**config.mk**
```make
export PLATFORM = ihp-sg13g2
export DESIGN_NAME = led_count_ctrl
export DESIGN_NICKNAME = d
export VERILOG_FILES = /design/src/rtl/led_ctrl_pkg.sv /design/src/rtl/led_count_ctrl_tick_gen.sv /design/src/rtl/led_count_ctrl.sv
export SDC_FILE = /design/constraint.sdc
export NUM_CORES = 1
export LEC_CHECK = 0
export BUFFER_PORTS_ARGS = -buffer_cell sg13g2_buf_2
export CORE_UTILIZATION = 35
export CTS_CLUSTER_DIAMETER = 100
export DETAILED_ROUTE_END_ITERATION = 16
export SYNTH_ARGS = -nofsm -noshare
export SYNTH_HDL_FRONTEND = slang
export SYNTH_HIERARCHICAL = 1
export SYNTH_SLANG_ARGS = --single-unit
```
**constraint.sdc**
```tcl
create_clock -name clock -period 1.4 [get_ports clock]
set_input_delay 0.21 -clock clock [delete_from_list [all_inputs] [get_ports clock]]
set_output_delay 0.21 -clock clock [all_outputs]
set_load 0.1 [all_outputs]
```
**src/rtl/led_ctrl_pkg.sv**
```systemverilog
`default_nettype none
// ============================================================================
// Module   : led_ctrl_pkg
// Purpose  : Shared definitions for the LED run-control sequencer: the
//            sequencer state encoding and the dir/mode input encodings.
// Ports    : none (package)
// Revision : 1.0 - initial release
// ============================================================================
package led_ctrl_pkg;

   // Sequencer states, 2-bit encoding
   typedef enum logic [1:0] {
      ST_IDLE = 2'd0,
      ST_RUN  = 2'd1,
      ST_HOLD = 2'd2,
      ST_DONE = 2'd3
   } state_t;

   // Encodings of the dir input
   localparam logic DIR_UP       = 1'b0;
   localparam logic DIR_DOWN     = 1'b1;

   // Encodings of the mode input
   localparam logic MODE_ONESHOT = 1'b0;
   localparam logic MODE_WRAP    = 1'b1;

endpackage : led_ctrl_pkg
`default_nettype wire

```
**src/rtl/led_count_ctrl_tick_gen.sv**
```systemverilog
`default_nettype none
// ============================================================================
// Module   : tick_gen
// Purpose  : Prescaler for the LED sequencer. Counts enabled cycles and
//            flags the last cycle of every PRESCALE-cycle period.
// Ports    : clock  - system clock, rising edge
//            reset  - synchronous active-high reset, counter to 0
//            enable - count this cycle (sequencer in RUN)
//            clr    - synchronous counter clear
//            tick   - enable && count == PRESCALE-1 (combinational)
// Revision : 1.0 - initial release
// ============================================================================
module tick_gen #(
   parameter int PRESCALE = 4
) (
   input  logic clock,
   input  logic reset,
   input  logic enable,
   input  logic clr,
   output logic tick
);

   // At least one bit so PRESCALE == 1 still yields a legal counter
   localparam int            CW     = (PRESCALE > 1) ? $clog2(PRESCALE) : 1;
   localparam logic [CW-1:0] c_LAST = CW'(PRESCALE - 1);

   logic [CW-1:0] r_count;

   assign tick = enable && (r_count == c_LAST);

   // Counter holds its value while disabled, which is what lets a paused
   // run resume with the partial period it had already accumulated.
   always_ff @(posedge clock) begin
      if (reset || clr) begin
         r_count <= '0;
      end else if (enable) begin
         r_count <= tick ? '0 : r_count + 1'b1;
      end
   end

endmodule : tick_gen
`default_nettype wire

```
**src/rtl/led_count_ctrl.sv**
```systemverilog
`default_nettype none
// ============================================================================
// Module   : led_count_ctrl
// Purpose  : Run-control sequencer for the LED step counter. Steps a WIDTH-
//            bit LED value up or down once per prescaler tick with start,
//            pause/resume, clear, one-shot and wrap modes.
// Ports    : clock - system clock, rising edge
//            reset - synchronous active-high reset, overrides everything
//            start - pulse: launch from IDLE/DONE, resume from HOLD
//            pause - pulse: RUN -> HOLD
//            clear - pulse: abort to IDLE with LED = 0
//            dir   - 0 count up, 1 count down (sampled on tick / launch)
//            mode  - 0 one-shot, 1 wrap (sampled on tick)
//            LED   - current count, registered
//            busy  - high in RUN and HOLD, registered
//            done  - one-cycle pulse on entry to DONE, registered
// Revision : 1.0 - initial release
// ============================================================================
module led_count_ctrl
   import led_ctrl_pkg::*;
#(
   parameter int PRESCALE = 4,
   parameter int WIDTH    = 6,
   parameter int LIMIT    = 63
) (
   input  logic             clock,
   input  logic             reset,
   input  logic             start,
   input  logic             pause,
   input  logic             clear,
   input  logic             dir,
   input  logic             mode,
   output logic [WIDTH-1:0] LED,
   output logic             busy,
   output logic             done
);

   localparam logic [WIDTH-1:0] c_LIMIT = WIDTH'(LIMIT);

   state_t           r_state;
   state_t           w_state_nxt;
   logic [WIDTH-1:0] w_led_nxt;
   logic [WIDTH-1:0] w_step;
   logic             w_terminal;
   logic             w_done_nxt;
   logic             w_tick;
   logic             w_run;
   logic             w_launch;

   assign w_run    = (r_state == ST_RUN);
   // A fresh launch restarts the prescaler period; a resume from HOLD does not.
   assign w_launch = !clear && start && ((r_state == ST_IDLE) || (r_state == ST_DONE));

   tick_gen #(
      .PRESCALE (PRESCALE)
   ) u_tick_gen (
      .clock  (clock),
      .reset  (reset),
      .enable (w_run),
      .clr    (clear || w_launch),
      .tick   (w_tick)
   );

   // Candidate next LED value for a tick, with wrap at both ends, and
   // whether that value is the terminal value for the current direction.
   // Terminal detection looks only at the landed value, so a mid-run dir
   // change never fires it on its own.
   always_comb begin
      w_step     = LED;
      w_terminal = 1'b0;
      if (dir == DIR_UP) begin
         w_step     = (LED == c_LIMIT) ? '0 : LED + 1'b1;
         w_terminal = (w_step == c_LIMIT);
      end else begin
         w_step     = (LED == '0) ? c_LIMIT : LED - 1'b1;
         w_terminal = (w_step == '0);
      end
   end

   // Next state. Priority: clear > start > pause. A tick coinciding with a
   // pause still applies its step; a one-shot terminal step beats the pause.
   always_comb begin
      w_state_nxt = r_state;
      w_led_nxt   = LED;
      w_done_nxt  = 1'b0;
      if (clear) begin
         w_state_nxt = ST_IDLE;
         w_led_nxt   = '0;
      end else begin
         case (r_state)
            ST_IDLE, ST_DONE: begin
               if (start) begin
                  w_state_nxt = ST_RUN;
                  w_led_nxt   = (dir == DIR_DOWN) ? c_LIMIT : '0;
               end
            end
            ST_RUN: begin
               if (w_tick) begin
                  w_led_nxt = w_step;
                  if ((mode == MODE_ONESHOT) && w_terminal) begin
                     w_state_nxt = ST_DONE;
                     w_done_nxt  = 1'b1;
                  end else if (pause) begin
                     w_state_nxt = ST_HOLD;
                  end
               end else if (pause) begin
                  w_state_nxt = ST_HOLD;
               end
            end
            ST_HOLD: begin
               if (start) begin
                  w_state_nxt = ST_RUN;
               end
            end
            default: begin
               w_state_nxt = ST_IDLE;
               w_led_nxt   = '0;
            end
         endcase
      end
   end

   always_ff @(posedge clock) begin
      if (reset) begin
         r_state <= ST_IDLE;
         LED     <= '0;
         busy    <= 1'b0;
         done    <= 1'b0;
      end else begin
         r_state <= w_state_nxt;
         LED     <= w_led_nxt;
         busy    <= (w_state_nxt == ST_RUN) || (w_state_nxt == ST_HOLD);
         done    <= w_done_nxt;
      end
   end

endmodule : led_count_ctrl
`default_nettype wire
```
==> results summary <==
The setup total negative slack came out at 0 ns. The dominant combinational cell family by area after synthesis is simple AND/OR/NAND/NOR gates. The iteration count of the initial detailed-routing pass is 4. The tightest min-delay check is of the input port to flop type.

Setup violations remaining at the end of the flow were counted as 0. For this design the ratio of total power to cell area is around 410 nW/um^2. The number of synthesized register bits is 12. The synthesized design spends more area on one cell type than any other, namely sg13g2_dfrbpq_1. The core area is 4230 sq um. The element type at the critical path start is a flop. The largest clock skew in the final design came out at roughly 0.009 ns. The sum of overflow across all layers after global routing came out at 0.

The maximum clock insertion buffer count is 2. The complex-gate fraction of the synthesized area came out at 22.8%. The number of well taps came out at 0. The most critical setup path has its startpoint at r_state[1]. Across all hold checks on the routed design, the worst slack comes to around 0.17 ns. In this run the critical register-to-register path is launched from r_state[1]. The number of hold violations in the final report is 0.

The design draws 0.725 mW. The global-route track usage on Metal2 is around an eighth. The start point of the worst hold path is reset.

The count of unresolved DRC violations after routing came out at 0. The worst slew margin relative to its limit is approximately 89%. The worst-case IR drop observed on VDD is between 0.004 and 0.005 V. The layout overhead on the synthesized area is 14.2%. In the synthesized netlist the dominant register cell turns out to be sg13g2_dfrbpq_1. Setup repair after global routing left no endpoint under its margin. Broken down by cell family, the worst path's largest delay share belongs to compound AO/OA/AOI/OAI gates.

The depth of the critical timing path with buffers and inverters included is 7. Data on the critical path is required at its endpoint by around 1.5 ns. The count of cells in the finished layout, fillers not included, comes to 135.

The final antenna-violating net count is 0. Multiplexer cells account for between 1 and 1.5% of the synthesized area. The worst hold path passes through 2 cells.

The data arrival at the endpoint of the critical path is ~1.3 ns. TritonCTS built the clock tree. The congestion estimate from routability-driven global placement came to just under 0.5. The average instance area after synthesis is roughly 14 sq um. The critical path goes through nand2b_2 -> inv_4 -> buf_1 -> a22oi_1 -> a21o_1 -> a22oi_1 -> a21oi_1.

The vertical die dimension came out at around 100 microns. Clock-pin slew was measured on the worst setup and hold paths at about 0.08 ns. Yosys attributes the largest share of cell area to sg13g2_dfrbpq_1 (38%), sg13g2_o21ai_1 (9.5%), sg13g2_a21oi_1 (5.3%). The critical path in this run is classified as flop to flop.

In this run, post-CTS repair resized a total of 0 instances. After clock tree synthesis, the flow added hold-fix buffers numbering 0. The timing-limited maximum frequency is about 800 MHz. The number of max-fanout violations in the final report is 0. The count of routing violations after the opening detailed-route iteration is 106. In the finished design, the share of the clock period the worst path needs comes to approximately nine tenths.

The number of antenna violations at the first check in global routing came out at 0. The number of rows created at floorplan came out at 17. Counting the fill cells in the layout gives 279. Together, buffers and inverters on the worst path number 2. The delay contributed by the slowest stage of the critical path came out at around 0.25 ns.

The number of post-CTS setup repair buffers came out at 0. In the post-synthesis netlist, the cell with the most instances is sg13g2_o21ai_1. Across all layers, the routed design uses about 840 vias.

The CTS H-tree depth came out at 1. The xor/xnor share of the synthesized area is under 10%. For this configuration, the core starts out at a cell density of 36.3%. The share of the Yosys chip area taken by registers is about two fifths. The synthesized netlist contains 29 unique library cells. The logic depth of the worst register-to-register path is 7. The static leakage power is approximately 160 nW. Max-cap violations in this run came to 0. The Metal3 demand-to-capacity share in global routing is 6.53%.

For this run, the post-layout net count is roughly 140. The post-synthesis cell count is between 100 and 150. The via density per instance came out at 6.24. The master cell of the clock root buffer is sg13g2_buf_2.

The number of clock buffers added by TritonCTS is 3. The I/O pin count is 15. The simple-gate area share of the yosys netlist came out at between 20% and 30%.

After legalization and detailed placement, the total HPWL measured 2.32 mm. The minimum clock period is 1.25 ns. The cell with the biggest individual delay on the critical path is sg13g2_dfrbpq_1. Among the stages of the critical path, the cell type that occurs most often is sg13g2_a22oi_1. Metal2 is the most crowded layer.

The number of antenna diodes in the final layout is 0. The total routing usage reported by global routing is between 4 and 5%. After detailed routing, the average wire length per cell comes to approximately 22 microns. The cell total after placement came out at 132. The mapped cell area came out at ~1500 sq um.

The area share of the largest cell type after synthesis came out at a little under two fifths. The end-of-flow core utilization is between 40% and 50%. For this run, the number of Yosys warnings is 4. The fraction of Metal4 tracks used by global routing is less than 1%. The via count of the first global-routing pass is between 800 and 900. The largest net degree at the start of global routing came out at 9. The overall die width is between 100 and 150 microns. Along the worst path, the maximum fanout reaches 8.

The number of max-slew violations in the final report came out at 0. Ranked by instance count, the synthesized netlist is headed by sg13g2_o21ai_1 (16), sg13g2_dfrbpq_1 (12), sg13g2_a21oi_1 (9). The wire length after detailed routing is 3.04 mm. The die covers just over 10000 sq um. The clock latency at the later pin of the worst-skew pair is 0.18 ns. The first-pass GRT wire length is between 5 and 6 mm. The number of buffers inserted by port buffering came out at 14. The run finished with clean final reports. The clock sink count is 12. In the final layout, the share of cells above drive strength 1 is between 10% and 20%. STA classifies the critical path endpoint as a flop. At the pin with the least slew margin, the transition time is around 0.27 ns.
worst reg2reg max path, stage delays in order (launching register included):
cell             delay [ns]
sg13g2_dfrbpq_1        0.25
sg13g2_nand2b_2        0.16
sg13g2_inv_4           0.04
sg13g2_buf_1           0.17
sg13g2_a22oi_1         0.22
sg13g2_a21o_1          0.15
sg13g2_a22oi_1         0.08
sg13g2_a21oi_1         0.08
metal layers:
metal / share of wire (%) / up-vias / routed length (microns)
Metal3: 44 / 26 / 1350
Metal4: 4.5 / 0 / 137
Metal1: - / 433 / -
Metal5: 0 / - / 0
Metal2: 51 / 383 / 1550
logic make-up (layout without fill, tap and decap cells):
| family | Yosys count | in the layout |
|---|---|---|
| AO/OA/AOI/OAI | 35 | 35 |
| other | 2 | 12 |
| AND/OR/NAND/NOR | 42 | 42 |
| buffers and inverters | 10 | 29 |
| flip-flops | 12 | 12 |
| XOR/XNOR | 4 | 4 |
| multiplexers | 1 | 1 |
layout make-up:
| cell class | count | area (sq um) | area share [%] |
|---|---|---|---|
| multi-input cells | 82 | 840 | 48.0 |
| flip-flops and latches | 12 | 588 | 33.6 |
| repair buffers | 20 | 171 | 9.74 |
| tie cells | 12 | 87.1 | 4.97 |
| inverters | 6 | 38.1 | 2.18 |
| clock buffers | 3 | 27.2 | 1.55 |
power breakdown:
group          internal (mW)  switching [mW]
sequential             0.473          0.0123
combinational         0.0372          0.0837
clock                 0.0432          0.0756
total                  0.553           0.172
layout by cell type, fill, tap and decap left out:
cell type | Yosys | final
sg13g2_tiehi | 2 | 12
sg13g2_dfrbpq_1 | 12 | 12
sg13g2_nor4_2 | 1 | 1
sg13g2_inv_4 | 1 | 1
sg13g2_nor4_1 | 3 | 3
sg13g2_a22oi_1 | 4 | 4
sg13g2_nand2_2 | 1 | 1
sg13g2_nor2b_1 | 5 | 5
sg13g2_a21oi_1 | 9 | 9
sg13g2_nand2b_1 | 5 | 5
sg13g2_buf_2 | 0 | 17
sg13g2_or2_1 | 2 | 2
sg13g2_nor3_2 | 1 | 1
sg13g2_o21ai_1 | 16 | 16
sg13g2_a221oi_1 | 2 | 2
sg13g2_xnor2_1 | 2 | 2
sg13g2_buf_1 | 2 | 6
sg13g2_nor2_1 | 6 | 6
sg13g2_nand4_1 | 2 | 2
sg13g2_a21o_1 | 4 | 4
sg13g2_nand2_1 | 4 | 4
sg13g2_mux2_1 | 1 | 1
sg13g2_xor2_1 | 2 | 2
sg13g2_nor3_1 | 7 | 7
sg13g2_inv_1 | 5 | 5
sg13g2_nand2b_2 | 1 | 1
sg13g2_nand3b_1 | 1 | 1
sg13g2_and3_1 | 3 | 3
sequential cells by signal, summed over array words and instances, names as in the netlist:
register / count
LED: 6
r_state: 2
u_tick_gen/r_count: 2
busy: 1
done: 1
path summary, 6_finish.rpt:
kind                           endpoint  slack (ns)
setup / recovery                 LED[5]        0.15
hold / removal    u_tick_gen/r_count[1]        0.17
setup reg to reg                 LED[5]        0.15
hold reg to reg   u_tick_gen/r_count[0]        0.36
through the flow:
| stage | area [sq um] | setup WS [ns] |
|---|---|---|
| floorplan | 1610 | 0.0773 |
| global placement | 1720 | 0.198 |
| detailed placement | 1720 | 0.167 |
| CTS | 1750 | 0.158 |
| global route | 1750 | 0.0276 |
| finish | 1750 | 0.147 |
(Power assumes the default switching activity.)
